==> src/rtl/serial_frame_rx_if.sv <==
// Parallel handshake and serial-line bundle for serial_frame_rx.
// The slave side is the receiver; the master side drives the line and consumes the frames.
interface serial_frame_rx_if #(
    parameter int WIDTH = 5
) ();
    logic             si;
    logic             bit_en;
    logic             out_ready;
    logic [WIDTH-1:0] out_data;
    logic             out_valid;
    logic             out_perr;
    logic             out_ferr;
    logic             overrun;
    logic             busy;

    modport slave (
        input  si, bit_en, out_ready,
        output out_data, out_valid, out_perr, out_ferr, overrun, busy
    );

    modport master (
        output si, bit_en, out_ready,
        input  out_data, out_valid, out_perr, out_ferr, overrun, busy
    );
endinterface

==> src/rtl/serial_frame_rx.sv <==
// Framed serial receiver: start bit, WIDTH data bits, optional even parity, stop bit.
// Completed words are held on a valid/ready interface with parity, framing and sticky overrun status.
module serial_frame_rx #(
    parameter int WIDTH     = 5,
    parameter bit PARITY_EN = 1'b1,
    parameter bit MSB_FIRST = 1'b1
) (
    input  logic                  clk,
    input  logic                  rst,
    serial_frame_rx_if.slave      bus
);
    localparam int CNT_W = $clog2(WIDTH + 1);
    localparam logic [CNT_W-1:0] LAST_CNT = CNT_W'(WIDTH - 1);

    typedef enum logic [1:0] {
        IDLE   = 2'd0,
        DATA   = 2'd1,
        PARITY = 2'd2,
        STOP   = 2'd3
    } state_t;

    state_t             state_r, state_s;
    logic [CNT_W-1:0]   cnt_r, cnt_s;
    logic [WIDTH-1:0]   shift_r, shift_s;
    logic               par_r, par_s;
    logic               done_s;
    logic               perr_s;
    logic               ferr_s;
    logic [WIDTH-1:0]   data_r;
    logic               valid_r;
    logic               perr_r;
    logic               ferr_r;
    logic               ovr_r;

    function automatic logic even_parity(input logic [WIDTH-1:0] d);
        return ^d;
    endfunction

    // Next-state, shift and counter logic; everything advances only on a bit strobe.
    always_comb begin
        state_s = state_r;
        cnt_s   = cnt_r;
        shift_s = shift_r;
        par_s   = par_r;
        done_s  = 1'b0;
        if (bus.bit_en) begin
            case (state_r)
                IDLE: begin
                    if (bus.si == 1'b0) begin
                        state_s = DATA;
                        cnt_s   = '0;
                    end else begin
                        state_s = IDLE;
                    end
                end
                DATA: begin
                    if (MSB_FIRST) begin
                        shift_s = {shift_r[WIDTH-2:0], bus.si};
                    end else begin
                        shift_s = {bus.si, shift_r[WIDTH-1:1]};
                    end
                    cnt_s = cnt_r + CNT_W'(1);
                    if (cnt_r == LAST_CNT) begin
                        state_s = PARITY_EN ? PARITY : STOP;
                    end else begin
                        state_s = DATA;
                    end
                end
                PARITY: begin
                    par_s   = bus.si;
                    state_s = STOP;
                end
                STOP: begin
                    // A low stop bit returns to IDLE too; it is never treated as the next start bit.
                    done_s  = 1'b1;
                    state_s = IDLE;
                end
                default: begin
                    state_s = IDLE;
                end
            endcase
        end else begin
            state_s = state_r;
        end
    end

    assign perr_s = PARITY_EN ? (even_parity(shift_r) ^ par_r) : 1'b0;
    assign ferr_s = ~bus.si;

    // FSM and datapath registers.
    always_ff @(posedge clk) begin
        if (rst) begin
            state_r <= IDLE;
            cnt_r   <= '0;
            shift_r <= '0;
            par_r   <= 1'b0;
        end else begin
            state_r <= state_s;
            cnt_r   <= cnt_s;
            shift_r <= shift_s;
            par_r   <= par_s;
        end
    end

    // Output holding register: load when empty or being drained, otherwise drop and flag overrun.
    always_ff @(posedge clk) begin
        if (rst) begin
            data_r  <= '0;
            valid_r <= 1'b0;
            perr_r  <= 1'b0;
            ferr_r  <= 1'b0;
            ovr_r   <= 1'b0;
        end else if (done_s && (!valid_r || bus.out_ready)) begin
            data_r  <= shift_r;
            valid_r <= 1'b1;
            perr_r  <= perr_s;
            ferr_r  <= ferr_s;
        end else if (done_s) begin
            ovr_r   <= 1'b1;
        end else if (valid_r && bus.out_ready) begin
            valid_r <= 1'b0;
        end else begin
            valid_r <= valid_r;
        end
    end

    assign bus.out_data  = data_r;
    assign bus.out_valid = valid_r;
    assign bus.out_perr  = perr_r;
    assign bus.out_ferr  = ferr_r;
    assign bus.overrun   = ovr_r;
    assign bus.busy      = (state_r != IDLE);
endmodule

==> src/flat_wrapper.sv <==
// flat-port wrapper written by rule: the top's interface ports become plain ports
module serial_frame_rx_flat 
#(
    parameter int WIDTH     = 5,
    parameter bit PARITY_EN = 1'b1,
    parameter bit MSB_FIRST = 1'b1
)
  (clk, rst, bus_si, bus_bit_en, bus_out_ready, bus_out_data, bus_out_valid, bus_out_perr, bus_out_ferr, bus_overrun, bus_busy);
  serial_frame_rx_if #(.WIDTH(WIDTH)) bus_i ();
  input  logic clk;
  input  logic rst;
  input wire logic [$bits(bus_i.si)-1:0] bus_si;
  input wire logic [$bits(bus_i.bit_en)-1:0] bus_bit_en;
  input wire logic [$bits(bus_i.out_ready)-1:0] bus_out_ready;
  output wire logic [$bits(bus_i.out_data)-1:0] bus_out_data;
  output wire logic [$bits(bus_i.out_valid)-1:0] bus_out_valid;
  output wire logic [$bits(bus_i.out_perr)-1:0] bus_out_perr;
  output wire logic [$bits(bus_i.out_ferr)-1:0] bus_out_ferr;
  output wire logic [$bits(bus_i.overrun)-1:0] bus_overrun;
  output wire logic [$bits(bus_i.busy)-1:0] bus_busy;
  assign bus_i.si = bus_si;
  assign bus_i.bit_en = bus_bit_en;
  assign bus_i.out_ready = bus_out_ready;
  assign bus_out_data = bus_i.out_data;
  assign bus_out_valid = bus_i.out_valid;
  assign bus_out_perr = bus_i.out_perr;
  assign bus_out_ferr = bus_i.out_ferr;
  assign bus_overrun = bus_i.overrun;
  assign bus_busy = bus_i.busy;
  serial_frame_rx #(.WIDTH(WIDTH), .PARITY_EN(PARITY_EN), .MSB_FIRST(MSB_FIRST)) u_core (.clk(clk), .rst(rst), .bus(bus_i));
endmodule
==> config.mk <==
export PLATFORM = asap7
export DESIGN_NAME = serial_frame_rx_flat
export DESIGN_NICKNAME = d
export VERILOG_FILES = /design/src/rtl/serial_frame_rx_if.sv /design/src/rtl/serial_frame_rx.sv /design/src/flat_wrapper.sv
export SDC_FILE = /design/constraint.sdc
export NUM_CORES = 1
export LEC_CHECK = 0
export BUFFER_PORTS_ARGS = -buffer_cell BUFx2_ASAP7_75t_R
export CAP_MARGIN = 5
export CORE_MARGIN = 1.2
export CORE_UTILIZATION = 50
export CORNER = WC
export DETAILED_ROUTE_END_ITERATION = 8
export GPL_TIMING_DRIVEN = 0
export HOLD_SLACK_MARGIN = 2.0
export PLACE_DENSITY_LB_ADDON = 0.15
export SLEW_MARGIN = 20
export SYNTH_ARGS = -nofsm -noshare
export SYNTH_HDL_FRONTEND = slang
export SYNTH_SLANG_ARGS = --single-unit
==> constraint.sdc <==
# times in ps, capacitances in fF
create_clock -name clk -period 450 [get_ports clk]
set_input_delay 22.5 -clock clk [delete_from_list [all_inputs] [get_ports clk]]
set_output_delay 22.5 -clock clk [all_outputs]
set_load 2 [all_outputs]
==> asap7_excerpts/config.mk <==
# From asap7/config.mk (excerpt)
# The design's config.mk overrides what is set with ?=.
export DONT_USE_CELLS          = *x1p*_ASAP7* *xp*_ASAP7*
export DONT_USE_CELLS          += SDF* ICG*
export IO_PLACER_H             ?= M4
export IO_PLACER_V             ?= M5
export MIN_ROUTING_LAYER       ?= M2
export MIN_CLK_ROUTING_LAYER   ?= M4
export MAX_ROUTING_LAYER       ?= M7
==> asap7_excerpts/tech.lef <==
# From asap7/lef/asap7_tech_1x_201209.lef (excerpt)
LAYER M1
  TYPE ROUTING ;
  DIRECTION VERTICAL ;
  PITCH 0.036 ;
  WIDTH 0.018 ;
END M1
LAYER M2
  TYPE ROUTING ;
  DIRECTION HORIZONTAL ;
  WIDTH 0.018 ;
  PITCH 0.045 0.036 ;
END M2
LAYER M3
  TYPE ROUTING ;
  DIRECTION VERTICAL ;
  PITCH 0.036 ;
  WIDTH 0.018 ;
END M3
LAYER M4
  TYPE ROUTING ;
  DIRECTION HORIZONTAL ;
  PITCH 0.048 ;
  WIDTH 0.024 ;
END M4
LAYER M5
  TYPE ROUTING ;
  DIRECTION VERTICAL ;
  PITCH 0.048 ;
  WIDTH 0.024 ;
END M5
LAYER M6
  TYPE ROUTING ;
  DIRECTION HORIZONTAL ;
  PITCH 0.064 ;
  WIDTH 0.032 ;
END M6
LAYER M7
  TYPE ROUTING ;
  DIRECTION VERTICAL ;
  PITCH 0.064 ;
  WIDTH 0.032 ;
  TYPE ROUTING ;
  DIRECTION VERTICAL ;
END M7
# From asap7/lef/asap7sc7p5t_28_R_1x_220121a.lef (excerpt)
SITE asap7sc7p5t
  CLASS CORE ;
  SIZE 0.054 BY 0.270 ;
END asap7sc7p5t
==> asap7_excerpts/setRC.tcl <==
# From asap7/setRC.tcl (excerpt)
# kohm/um and fF/um, for estimates until the routed wires are extracted.
set_layer_rc -layer M2 -resistance 4.62311E-02 -capacitance 1.84542E-01
set_layer_rc -layer M3 -resistance 3.63251E-02 -capacitance 1.53955E-01
set_layer_rc -layer M4 -resistance 2.03083E-02 -capacitance 1.89434E-01
set_layer_rc -layer M5 -resistance 1.93005E-02 -capacitance 1.71593E-01
set_layer_rc -layer M6 -resistance 1.18619E-02 -capacitance 1.76146E-01
set_layer_rc -layer M7 -resistance 1.25311E-02 -capacitance 1.47030E-01
set_wire_rc -signal -resistance 3.23151E-02 -capacitance 1.73323E-01
set_wire_rc -clock -resistance 5.13971E-02 -capacitance 1.44549E-01
==> asap7_excerpts/cells.lib <==
/* Excerpt of the cell library that the flow read, with its values unchanged. Cells: for some kinds
   of gate, the type with the most instances after synthesis (run 1). Some cells of the worst setup
   path after synthesis (run 1) are included. Some of that path's arcs have their delay table, in
   full. Further tables are examples, with their first few index points only. Units and nominal
   conditions, the same in each file, are given once. Everything else is left out. */
/* asap7/lib/NLDM/asap7sc7p5t_INVBUF_RVT_SS_nldm_220122.lib.gz */
library (asap7sc7p5t_INVBUF_RVT_SS_nldm_211120) {
  delay_model : table_lookup;
  capacitive_load_unit (1,ff);
  leakage_power_unit : "1pW";
  time_unit : "1ps";
  voltage_unit : "1V";
  nom_temperature : 100;
  nom_voltage : 0.63;
  operating_conditions (PVT_0P63V_100C) {
    process : 1;
    temperature : 100;
    voltage : 0.63;
  }
  lu_table_template (delay_template_7x7_x1) {
    variable_1 : input_net_transition;
    variable_2 : total_output_net_capacitance;
  }
  cell (BUFx6f_ASAP7_75t_R) {
    area : 0.1458;
    pin (Y) {
      direction : output;
      function : "A";
      timing () {
        related_pin : "A";
        timing_sense : positive_unate;
        timing_type : combinational;
        cell_rise (delay_template_7x7_x1) {
          index_1 ("5, 10, 20, 40, 80, 160, 320");
          index_2 ("2.88, 5.76, 11.52, 23.04, 46.08, 92.16, 184.32");
          values ( \
            "20.5335, 24.3213, 31.0418, 43.7513, 68.6791, 118.332, 217.476", \
            "22.4354, 26.2877, 32.9521, 45.683, 70.6435, 120.283, 219.439", \
            "26.0903, 29.8465, 36.5101, 49.2132, 74.2049, 123.891, 223.056", \
            "32.6793, 36.4116, 43.1712, 55.8653, 80.8319, 130.511, 229.672", \
            "41.9632, 45.89, 52.7456, 65.4894, 90.5078, 140.126, 239.295", \
            "55.0518, 59.2984, 66.3618, 79.146, 104.113, 153.693, 252.871", \
            "72.2747, 77.3622, 84.9622, 97.9026, 122.668, 172.183, 271.924" \
          );
        }
      }
    }
    pin (A) {
      direction : input;
      capacitance : 1.11924;
    }
  }
  cell (INVx1_ASAP7_75t_R) {
    area : 0.04374;
    leakage_power () {
      value : 707.158;
    }
    pin (Y) {
      direction : output;
      function : "!A";
    }
    pin (A) {
      direction : input;
      capacitance : 0.578766;
    }
  }
}
/* asap7/lib/NLDM/asap7sc7p5t_OA_RVT_SS_nldm_211120.lib.gz */
library (asap7sc7p5t_OA_RVT_SS_nldm_211120) {
  cell (OA211x2_ASAP7_75t_R) {
    area : 0.11664;
    leakage_power () {
      value : 2244.72;
    }
    pin (Y) {
      direction : output;
      function : "(A1 * B * C) + (A2 * B * C)";
    }
    pin (A1) {
      direction : input;
      capacitance : 0.452518;
    }
    pin (A2) {
      direction : input;
      capacitance : 0.481403;
    }
    pin (B) {
      direction : input;
      capacitance : 0.364942;
    }
    pin (C) {
      direction : input;
      capacitance : 0.375156;
    }
  }
}
/* asap7/lib/NLDM/asap7sc7p5t_SEQ_RVT_SS_nldm_220123.lib */
library (asap7sc7p5t_SEQ_RVT_SS_nldm_220123) {
  power_lut_template (passive_power_template_7x1) {
    variable_1 : input_transition_time;
  }
  cell (DFFHQNx1_ASAP7_75t_R) {
    area : 0.2916;
    leakage_power () {
      value : 3148.24;
    }
    pin (QN) {
      direction : output;
      function : "IQN";
    }
    pin (CLK) {
      direction : input;
      capacitance : 0.446638;
      internal_power () {
        when : "(!D * !QN)";
        fall_power (passive_power_template_7x1) {
          index_1 ("5, 10, 20");
          values ( \
            "0.451302, 0.449199, 0.445102" \
          );
        }
      }
    }
    pin (D) {
      direction : input;
      capacitance : 0.524726;
    }
    ff (IQN,IQNN) {
      clocked_on : "CLK";
      next_state : "!D";
    }
  }
}
/* asap7/lib/NLDM/asap7sc7p5t_SIMPLE_RVT_SS_nldm_211120.lib.gz */
library (asap7sc7p5t_SIMPLE_RVT_SS_nldm_211120) {
  lu_table_template (delay_template_7x7_x1) {
    variable_1 : input_net_transition;
    variable_2 : total_output_net_capacitance;
  }
  cell (NAND2x1_ASAP7_75t_R) {
    area : 0.08748;
    leakage_power () {
      value : 1019.9;
    }
    pin (Y) {
      direction : output;
      function : "(!A) + (!B)";
      timing () {
        related_pin : "B";
        timing_sense : negative_unate;
        timing_type : combinational;
        cell_rise (delay_template_7x7_x1) {
          index_1 ("5, 10, 20, 40, 80, 160, 320");
          index_2 ("0.72, 1.44, 2.88, 5.76, 11.52, 23.04, 46.08");
          values ( \
            "12.3744, 17.2705, 26.6898, 45.2205, 82.0822, 155.694, 302.851", \
            "13.9611, 18.9133, 28.3629, 46.9443, 83.8282, 157.491, 304.64", \
            "17.548, 22.3197, 31.8669, 50.5575, 87.4359, 161.049, 308.168", \
            "23.1055, 29.3877, 39.2225, 57.8283, 94.6082, 168.332, 315.63", \
            "30.7731, 39.3122, 52.6255, 72.7843, 109.539, 182.741, 330.503", \
            "41.2719, 53.0757, 71.5333, 99.1841, 140.36, 213.306, 360.3", \
            "56.4957, 71.9807, 96.7436, 134.789, 192.036, 275.345, 422.132" \
          );
        }
      }
    }
    pin (A) {
      direction : input;
      capacitance : 0.924899;
    }
    pin (B) {
      direction : input;
      capacitance : 0.924444;
    }
  }
}
After elaboration in Yosys (flattened, before gate mapping)
Index checks and enable logic that the tools add are counted.
{"block": "totals", "ff_bits": 20, "input_bits": 5, "out_inout_bits": 10, "wordCells": 43}
{"block": "classes", "add_sub_neg": 1, "eq_ne": 6, "mux": 10, "bitwise": 3, "n_reduce_logical": 14}
{"operator": "$pmux 2 s4", "n": 1}
{"operator": "$reduce_and 2->1", "n": 4}
{"operator": "$mux 1", "n": 6}
{"operator": "$pmux 3 s2", "n": 1}
{"operator": "$reduce_bool 2->1", "n": 3}
{"operator": "$reduce_xor 5->1", "n": 1}
{"operator": "$eq 2x2->1 const B", "n": 2}
{"operator": "$ne 2x2->1 const B", "n": 2}
{"operator": "$add 3x1->3 const B", "n": 1}
{"operator": "$eq 3x3->1 const B", "n": 1}
{"operator": "$mux 3", "n": 1}
{"operator": "$reduce_and 3->1", "n": 1}
{"operator": "$eq 2x1->1 const B", "n": 1}
{"operator": "$logic_and 1x1->1", "n": 2}
{"operator": "$logic_not 2->1", "n": 1}
{"operator": "$mux 2", "n": 1}
{"operator": "$not 1->1", "n": 2}
{"operator": "$logic_not 1->1", "n": 1}
{"operator": "$logic_or 1x1->1", "n": 1}
{"operator": "$xor 1x1->1", "n": 1}

Longest topological paths before layout
Gate-level depths: netlist (run 1).
{"block": "logic_depth", "word_depth": 6, "mapped_depth": 6, "mapped_depth_nobuf": 4}

Least setup slack after synthesis (run 1)
No wires, ideal clock.
{"block": "synth_timing", "path_kind": "flip-flop to flip-flop", "from": "reg u_core.state_r[1]", "to": "reg u_core.data_r[1], in the netlist u_core.bus.out_data[1]", "setup_time_ps": 26.8, "t_arrival_ps": 320.7, "required_time_ps": 423.2, "setup_slack_ps": 102.4, "path_stages_with_launch": 7, "path_cell_list": "DFFHQNx1 BUFx6f OR4x2 BUFx6f NAND2x1 OA211x2 BUFx6f"}
{"block": "synth_via", "elab_chain_len": 4}
{"element": "start, declared", "line": "serial_frame_rx.sv:22", "rtl": "state_t state_r, state_s;"}
{"element": "start signal, assigned", "line": "serial_frame_rx.sv:98", "rtl": "state_r <= state_s;"}
{"element": "$eq 2x2->1", "line": "serial_frame_rx.sv:47", "rtl": "case (state_r)"}
{"element": "$mux 1", "line": "serial_frame_rx.sv:47"}
{"element": "$mux 1", "line": "serial_frame_rx.sv:46", "rtl": "if (bus.bit_en) begin"}
{"element": "$logic_and 1x1->1", "line": "serial_frame_rx.sv:113", "rtl": "end else if (done_s && (!valid_r || bus.out_ready)) begin"}
{"element": "end signal, assigned", "line": "serial_frame_rx.sv:114", "rtl": "data_r <= shift_r;"}
{"element": "end, declared", "line": "serial_frame_rx.sv:29", "rtl": "logic [WIDTH-1:0] data_r;"}
Every way passes these cells.
A chain may end at the register's enable or synchronous reset.

Worst setup path after layout (run 1)
{"block": "layout_timing", "from": "reg u_core.valid_r, in the netlist u_core.bus.out_valid", "to": "reg u_core.data_r[1], in the netlist u_core.bus.out_data[1]"}
{"block": "layout_via", "elab_chain_len": 3}
{"element": "start, declared", "line": "serial_frame_rx.sv:30", "rtl": "logic valid_r;"}
{"element": "start signal, assigned", "line": "serial_frame_rx.sv:123", "rtl": "valid_r <= valid_r;"}
{"element": "$logic_not 1->1", "line": "serial_frame_rx.sv:113"}
{"element": "$logic_or 1x1->1", "line": "serial_frame_rx.sv:113"}
{"element": "$logic_and 1x1->1", "line": "serial_frame_rx.sv:113"}
Every way passes these cells.

The excerpt's cells in the synthesized netlist (run 1)
{"lib_cell": "DFFHQNx1", "n": 20, "area_um2": 5.832}
{"lib_cell": "INVx1", "n": 20, "area_um2": 0.875}
{"lib_cell": "OA211x2", "n": 12, "area_um2": 1.400}
{"lib_cell": "NAND2x1", "n": 12, "area_um2": 1.050}
{"lib_cell": "BUFx6f", "n": 9, "area_um2": 1.312}
{"lib_cell": "other types (16)", "n": 48, "area_um2": 4.855}
{"lib_cell": "total", "n": 121, "area_um2": 15.324}

Slew, load and delay along the worst setup path after synthesis (run 1)
No wires, ideal clock.
{"block": "synth_path_start", "path_kind": "flip-flop to flip-flop", "launch_clk_at_ps": 0.0}
{"lib_cell": "DFFHQNx1", "arc": "CLK to QN", "edge_in_out": "rise to fall", "input_slew_ps": 0.0, "fanout": 1, "output_load_fF": 1.12, "cell_delay_ps": 71.7}
{"lib_cell": "BUFx6f", "arc": "A to Y", "edge_in_out": "fall to fall", "input_slew_ps": 35.8, "fanout": 9, "output_load_fF": 8.24, "cell_delay_ps": 40.1}
{"lib_cell": "OR4x2", "arc": "C to Y", "edge_in_out": "fall to fall", "input_slew_ps": 21.5, "fanout": 5, "output_load_fF": 4.82, "cell_delay_ps": 87.7}
{"lib_cell": "BUFx6f", "arc": "A to Y", "edge_in_out": "fall to fall", "input_slew_ps": 46.1, "fanout": 10, "output_load_fF": 6.11, "cell_delay_ps": 41.0}
{"lib_cell": "NAND2x1", "arc": "B to Y", "edge_in_out": "fall to rise", "input_slew_ps": 18.5, "fanout": 1, "output_load_fF": 0.36, "cell_delay_ps": 14.7}
{"lib_cell": "OA211x2", "arc": "B to Y", "edge_in_out": "rise to rise", "input_slew_ps": 23.3, "fanout": 1, "output_load_fF": 1.12, "cell_delay_ps": 42.3}
{"lib_cell": "BUFx6f", "arc": "A to Y", "edge_in_out": "rise to rise", "input_slew_ps": 20.4, "fanout": 1, "output_load_fF": 0.52, "cell_delay_ps": 23.2}
{"block": "synth_path_end", "t_arrival_ps": 320.7, "required_time_ps": 423.2, "setup_slack_ps": 102.5}

==> results.cfg, run 1 <==
[final_layout]
antenna_cells = 0
final_cells = 181
num-nets-final = 149
drive_gt1_share_pct = 44.1
fill_cells = 164
area_growth_pct = 18.0
stdcell_area_um2 = 18.1

[timing]
fin_skew_ps = 6.28
fin_tns_setup_ps = 0
worst_pin_slew_ps = 78.1
period_minus_slack_ps = 369
relSlewSlack_pct = 75.6
final.period_utilization_pct = 82.1
slew_violations = 0
finalHoldViolCount = 0
rsz0062_at_grt = no
setup_violations = 0
fmax_mhz = 2710

[logic_synthesis]
synth.avg_cell_area_um2 = 0.127
synthesis.area_um2 = 15.3
ys_seq_elements = 20
synth_compound_area_share_pct = 19.6
synthCells = 121
synth.distinct_cells = 21
synth_xor_xnor_area_share_pct = 5.23
synth_comb_area_leader = compound AO/OA/AOI/OAI gates
yosys.area_share.simple_pct = 18.6
synthAdderAreaFrac_pct = 0
ys_warn_count = 1
ys_seq_area_share_pct = 38.1
syn_nets = 126

[clocking]
htreeDepth = 1
cts_root_buffer = BUFx2
clk_latency_ps = 69
clk_pin_slew_ps = 55
cts_tree = built
cts_buffer_depth = 2
cts_sinks = 20
cts_made_buffers = 3

[route]
ant_nets = 0
dr.pass1.iters = 2
drtIter0Drc = 4
dr_total_vias = 965
wire_per_inst_um = 1.21
drc = 0
via_per_inst = 5.33
wirelength_um = 219

[die]
io_pins = 15
die_w_um = 7.94
start_util_pct = 54.8
num_rows = 19
dieArea_um2 = 63.0
die_h_um = 7.94
core-area_um2 = 28.0

[setup_path]
critPathRequiredTime_ps = 504
worstSetupStartpointType = register
cpPeakStageDelay_ps = 106
critical_path_buf_inv_count = 2
worst_r2r_startpoint = u_core.bus.out_valid
crit_chain = NOR2x1 > OR4x2 > BUFx6f > NAND2x1 > OA211x2 > BUFx6f
path_delay_family = simple AND/OR/NAND/NOR gates
crit_start = u_core.bus.out_valid
endpoint_kind = register
crit_fanout = 10
arrival_ps = 423
path_common_cell = BUFx6f
path_class = register to register
cpMaxStageDelayCell = DFFHQNx1

[placed_design]
port_buffers = 13
place_inst = 172
gp_congestion = 0.453
place_area_um2 = 17.4
place.detailed.hpwl_um = 171

[pwr]
p_total_mw = 0.0749
peakVddDrop_mv = 2.95
leakagePower_nw = 280
power_density_nw_per_um2 = 4140

[min_path]
hold_start = bus_out_ready
hold_class = input port to register

[grt]
grtUsageTotal_pct = 4.70
grt-ovfl-total = 0
first_global_vias = 910
grt_pass1_wl_um = 378
grt_max_degree = 12

[outcome]
status = finished clean

[job]
drv_cap = 0
## sequential cells by signal, indices dropped and copies added (netlist names)
| name | flops |
|---|---|
| u_core.bus.out_data | 5 |
| u_core.bus.out_ferr | 1 |
| u_core.bus.out_perr | 1 |
| u_core.bus.out_valid | 1 |
| u_core.bus.overrun | 1 |
| u_core.cnt_r | 3 |
| u_core.par_r | 1 |
| u_core.shift_r | 5 |
| u_core.state_r | 2 |
## cell families after synthesis
| logic type | count (synthesis) |
|---|---|
| AO/OA/AOI/OAI | 27 |
| XOR/XNOR | 5 |
| buffers and inverters | 38 |
| flip-flops | 20 |
| AND/OR/NAND/NOR | 31 |
## final timing paths
kind,cells past startpoint,to,slack [ps]
worst max-delay path,6,u_core.bus.out_data[1],81
worst min-delay path,4,u_core.bus.overrun,9
worst max register to register,6,u_core.bus.out_data[1],81
worst min register to register,1,u_core.bus.overrun,78
## stage by stage
step | worst slack, ps | hold WS (ps) | utilization, %
2_1_floorplan | 102 | 40.0 | -
3_3_place_gp | 90.9 | 59.4 | 62.1
3_5_place_dp | 87.2 | 59.8 | 62.1
4_1_cts | 79.8 | 6.97 | 64.6
5_1_grt | 68.1 | 8.43 | 64.6
6_report | 80.7 | 8.88 | 64.6
## metal layers
metal  wire [um]  track usage [%]  vias up
M7             0                0        -
M1             -                -      423
M6             0                0        0
M3           106             9.38       32
M5             3            0.630        0
M4            15             2.39        9
M2            93             10.4      501
## report_power, final
| group | internal (mW) | switching [mW] | leakage [nW] |
|---|---|---|---|
| sequential | 0.0423 | 0.000714 | 51.0 |
| combinational | 0.00537 | 0.00483 | 225 |
| clock | 0.00852 | 0.0129 | 4.71 |
## cells in the mapped netlist
master | instances | area share (%)
OAI21x1 | 4 | 3.0
OR3x1 | 7 | 4.0
AND2x2 | 1 | 0.57
AO21x1 | 4 | 2.3
DFFHQNx1 | 20 | 38
NOR2x1 | 4 | 2.3
OR4x2 | 1 | 0.76
NAND2x1 | 12 | 6.9
BUFx2 | 9 | 4.3
XNOR2x2 | 4 | 4.2
XOR2x2 | 1 | 1.0
AND4x1 | 1 | 0.67
OA211x2 | 12 | 9.1
OR4x1 | 2 | 1.3
AOI21x1 | 5 | 3.8
AND3x1 | 1 | 0.57
OR2x2 | 1 | 0.57
NAND2x2 | 1 | 0.95
OA21x2 | 2 | 1.3
BUFx6f | 9 | 8.6
INVx1 | 20 | 5.7
## worst min-delay path: stages
cell and delay, ps:
BUFx2 19, BUFx2 27, OR3x1 25, AOI21x1 14
## layout by cell type (no fill, tap or decap)
master,netlist,final
OA211x2,12,12
OR2x2,1,1
DFFHQNx1,20,20
AND4x1,1,1
AO21x1,4,4
XNOR2x2,4,4
OR4x2,1,1
AND2x2,1,1
NAND2x2,1,1
BUFx6f,9,9
AND3x1,1,1
INVx1,20,20
OR3x1,7,7
BUFx4f,0,1
OA21x2,2,2
OR4x1,2,2
NAND2x1,12,12
BUFx2,9,30
AOI21x1,5,5
XOR2x2,1,1
OAI21x1,4,4
NOR2x1,4,4
## final cells by class
class,count,area (um2),area share [%]
buffer,18,1.97,10.9
tap,38,1.11,6.13
inverter,20,0.875,4.84
sequential,20,5.83,32.3
timing repair buffer,18,1.31,7.26
clock buffer,4,0.335,1.85
multi-input combinational,63,6.65,36.8
## what timing repair did
| item | in CTS | in global routing |
|---|---|---|
| setup buffers | 0 | 0 |
| hold endpoints to repair | 5 | 0 |
| hold buffers | 5 | 0 |
| gates resized for setup | 0 | 0 |
Note: power is estimated with default switching activity, not from simulation.
==> run 2: changes to the inputs <==
==> constraint.sdc (replaced) <==
# times in ps, capacitances in fF
create_clock -name clk -period 370 [get_ports clk]
set_input_delay 18.5 -clock clk [delete_from_list [all_inputs] [get_ports clk]]
set_output_delay 18.5 -clock clk [all_outputs]
set_load 2 [all_outputs]
==> run 2 against run 1 <==
Non-clock buffer count grew 4. Via count up 4.2%. Total power up 21%.
==> results.cfg, run 2 (same netlist as run 1, synthesis figures left out) <==
[outcome]
status = finished clean

[timing]
fin_skew_ps = 6.29
relSlewSlack_pct = 76.1
finalHoldViolCount = 0
slew_violations = 0
worst_pin_slew_ps = 76.6
fin_tns_setup_ps = 0
setup_ws_ps = 9.32
final.period_utilization_pct = 97.5
rsz0062_at_grt = no
setup_violations = 0
fmax_mhz = 2770
whs_ps = 4.83
period_minus_slack_ps = 361

[die]
dieArea_um2 = 63.0
die_h_um = 7.94
die_w_um = 7.94
core-area_um2 = 28.0
io_pins = 15
start_util_pct = 54.8
num_rows = 19

[clocking]
cts_made_buffers = 3
cts_tree = built
cts_buffer_depth = 2
cts_resized = 0
htreeDepth = 1
cts_root_buffer = BUFx2
clk_pin_slew_ps = 55
clk_latency_ps = 69
cts_sinks = 20

[final_layout]
num-nets-final = 153
antenna_cells = 0
fill_cells = 163
final_common_cell = BUFx2
layout_common_cells = BUFx2 (34), INVx1 (20), DFFHQNx1 (20)
area_growth_pct = 19.9
post-route-util_pct = 65.7
stdcell_area_um2 = 18.4
drive_gt1_share_pct = 45.6
final_cells = 185

[route]
ant_nets = 0
drc = 0
via_per_inst = 5.44
wire_per_inst_um = 1.21
dr_total_vias = 1006
dr.pass1.iters = 2
drtIter0Drc = 16
wirelength_um = 223

[setup_path]
arrival_ps = 414
crit_fanout = 10
critPathRequiredTime_ps = 424
path_class = register to register
endpoint_kind = register
worstSetupStartpointType = register

[placed_design]
place.detailed.hpwl_um = 171
gp_congestion = 0.453
place_ws_ps = 7.24
place_inst = 172
port_buffers = 13
place_area_um2 = 17.4

[min_path]
hold_class = input port to register

[grt]
grt-ovfl-total = 0
first_global_vias = 921
grt_max_degree = 12
grtUsageTotal_pct = 4.72
grt_pass1_wl_um = 380

[job]
drv_cap = 0

[pwr]
peakVddDrop_mv = 3.58
p_total_mw = 0.0910
leakagePower_nw = 286
power_density_nw_per_um2 = 4950
## run 2: cell types whose count changed in the layout (fill, tap and decap cells not counted), sizes merged
| cell | previous run | this run |
|---|---|---|
| BUF | 40 | 44 |
## run 2: path summary, 6_finish.rpt
check | endpoint | slack, ps | start | cells after the start
worst max-delay path | u_core.bus.out_data[1] | 9 | u_core.state_r[1] | 6
worst min-delay path | u_core.bus.overrun | 5 | bus_out_ready | 4
worst max register to register | u_core.bus.out_data[1] | 9 | u_core.state_r[1] | 6
worst min register to register | u_core.bus.overrun | 78 | u_core.bus.overrun | 1
## run 2: layout make-up
| type | count | area [um2] | share of cell area, % |
|---|---|---|---|
| Inverter | 20 | 0.875 | 4.76 |
| Timing Repair Buffer | 22 | 1.60 | 8.73 |
| Multi-Input combinational cell | 63 | 6.65 | 36.2 |
| Buffer | 18 | 1.97 | 10.7 |
| Sequential cell | 20 | 5.83 | 31.7 |
| Clock buffer | 4 | 0.335 | 1.83 |
| Tap cell | 38 | 1.11 | 6.03 |
## run 2: what timing repair did
| item | 4_1_cts | 5_1_grt |
|---|---|---|
| hold endpoints to repair | 5 | 0 |
| hold buffers | 5 | 0 |
| setup endpoints to repair | 1 | 3 |
| pin swaps | 0 | 1 |
| setup buffers | 1 | 3 |
## run 2: critical path, cell delays in order (launching register included)
cell      delay [ps]
DFFHQNx1          90
BUFx6f            40
OR4x2             87
BUFx6f            41
NAND2x1           16
OA211x2           44
BUFx6f            24
## run 2: report_power, final
part / switching (mW) / leakage [nW] / total [mW] / internal, mW
clock: 0.0156 / 4.71 / 0.0260 / 0.0104
sequential: 0.000863 / 51.0 / 0.0524 / 0.0514
combinational: 0.00587 / 231 / 0.0126 / 0.00653
total: 0.0224 / 286 / 0.0910 / 0.0683
## run 2: metal layers
layer	vias up	routed length, um	track usage (%)
M6	0	0	0
M1	431	-	-
M7	-	0	0
M3	35	109	9.43
M2	531	94	10.5
M5	0	3	0.630
M4	9	16	2.39
==> run 3: changes to the inputs <==
==> constraint.sdc (replaced) <==
# times in ps, capacitances in fF
create_clock -name clk -period 300 [get_ports clk]
set_input_delay 15 -clock clk [delete_from_list [all_inputs] [get_ports clk]]
set_output_delay 15 -clock clk [all_outputs]
set_load 2 [all_outputs]
==> run 3 against run 2 <==
Global-route usage up 0.40 points. Cell count down 3.2%. Sequential share of layout area up 1.1 points. Fmax grew 13%. Largest power group unchanged. Final area shrank 3.3%. The flow now finishes with violations (setup timing). Die area unchanged. Largest cell class unchanged.
==> results.cfg, run 3 (same netlist as run 1, synthesis figures left out) <==
[outcome]
status = finished with violations
violations = setup timing

[setup_path]
cpPeakStageDelay_ps = 90
path_common_cell = BUFx6f
path_class = register to register
endpoint_kind = register
crit_fanout = 5
cpMaxStageDelayCell = DFFHQNx1
crit_chain = BUFx6f > OR4x2 > BUFx6f > NAND2x1 > OA211x2
rrSetupSlack_ps = -19
arrival_ps = 367
critPathRequiredTime_ps = 348
worstSetupStartpointType = register

[timing]
worst_pin_slew_ps = 75.2
final.period_utilization_pct = 106
period_minus_slack_ps = 319
whs_ps = 4.81
fmax_mhz = 3140
finalHoldViolCount = 0
setup_violations = 10
rsz0062_at_grt = yes
setup_ws_ps = -18.6
fin_skew_ps = 6.12
fin_tns_setup_ps = -137
relSlewSlack_pct = 76.5
slew_violations = 0

[pwr]
peakVddDrop_mv = 3.02
p_total_mw = 0.107
power_density_nw_per_um2 = 6030
leakagePower_nw = 251

[grt]
grt-ovfl-total = 0
m3_usage_pct = 10.4
globalRoutem4Util_pct = 1.84
grt_pass1_wl_um = 405
grt_max_degree = 11
grt_busiest_layer = M2
grtUsageTotal_pct = 5.12
m2_usage_pct = 10.7
first_global_vias = 978

[final_layout]
antenna_cells = 0
drive_gt1_share_pct = 44.0
post-route-util_pct = 63.5
layout_common_cells = BUFx2 (31), INVx1 (20), DFFHQNx1 (20)
num-nets-final = 148
final_common_cell = BUFx2
fill_cells = 166
area_growth_pct = 16.0

[clocking]
clk_pin_slew_ps = 52
cts_root_buffer = BUFx2
cts_tree = built
clk_latency_ps = 69
htreeDepth = 1
cts_made_buffers = 3
cts_sinks = 20
cts_buffer_depth = 2

[route]
via_per_inst = 5.58
dr.pass1.iters = 2
wirelength_um = 242
drtIter0Drc = 11
wire_per_inst_um = 1.35
drc = 0
ant_nets = 0
dr_total_vias = 998

[min_path]
hold_class = input port to register

[placed_design]
place.detailed.hpwl_um = 172
place_ws_ps = -62.3
port_buffers = 13
gp_congestion = 0.452

[die]
io_pins = 15
core-area_um2 = 28.0
num_rows = 19
die_h_um = 7.94
start_util_pct = 54.8
dieArea_um2 = 63.0
die_w_um = 7.94

[job]
drv_cap = 0
==> run 3: changes by cell type in the layout (fill, tap and decap cells not counted) <==
cell / before / now
BUFx12f: 0 / 1
BUFx2: 34 / 31
BUFx3: 0 / 2
BUFx6f: 9 / 3
NOR2x1: 4 / 3
NOR2x2: 0 / 1
==> run 3: what timing repair did <==
| action | 4_1_cts | 5_1_grt |
|---|---|---|
| setup buffers | 8 | 1 |
| endpoints found under the setup margin | 18 | 16 |
| cloned | 1 | 0 |
| resized for setup | 7 | 2 |
| hold endpoints to repair | 5 | 0 |
| pin swaps | 14 | 8 |
| hold buffers | 5 | 0 |
==> run 3: final cells by class <==
class | count | area (um2) | share of cell area, %
repair buffers | 28 | 2.33 | 13.1
plain buffers | 7 | 0.700 | 3.94
clock buffers | 3 | 0.219 | 1.23
flip-flops and latches | 20 | 5.83 | 32.8
well taps | 38 | 1.11 | 6.23
inverters | 20 | 0.875 | 4.92
multi-input cells | 63 | 6.71 | 37.7
==> run 3: final timing paths <==
kind,cells after the start,start,endpoint
min reg2reg,1,u_core.bus.overrun,u_core.bus.overrun
min,4,bus_out_ready,u_core.bus.overrun
max reg2reg,5,u_core.state_r[1],u_core.bus.out_data[1]
max,5,u_core.state_r[1],u_core.bus.out_data[1]
==> run 3: report_power, final <==
group | switching, mW | internal, mW
Clock | 0.0182 | 0.00812
Sequential | 0.000878 | 0.0634
Combinational | 0.00776 | 0.00840
Total | 0.0269 | 0.0800
==> run 3: routing by layer <==
| metal | wire (um) | vias up |
|---|---|---|
| M7 | 0 | - |
| M6 | 0 | 0 |
| M5 | 10 | 0 |
| M4 | 15 | 12 |
| M3 | 118 | 37 |
| M2 | 97 | 529 |
| M1 | - | 420 |
==> run 3: critical path, delay by kind of cell, from the launching register on <==
kind | cells | cell delay, ps
flops | 1 | 90
compound gates | 1 | 41
buf+inv | 2 | 71
simple gates | 2 | 94
==> run 3: metrics by stage <==
step / cell area [um2] / std cells
3_3_place_gp: 17.4 / 172
3_5_place_dp: 17.4 / 172
5_1_grt: 17.8 / 179
2_1_floorplan: 15.3 / 121
6_report: 17.8 / 179
4_1_cts: 17.9 / 181
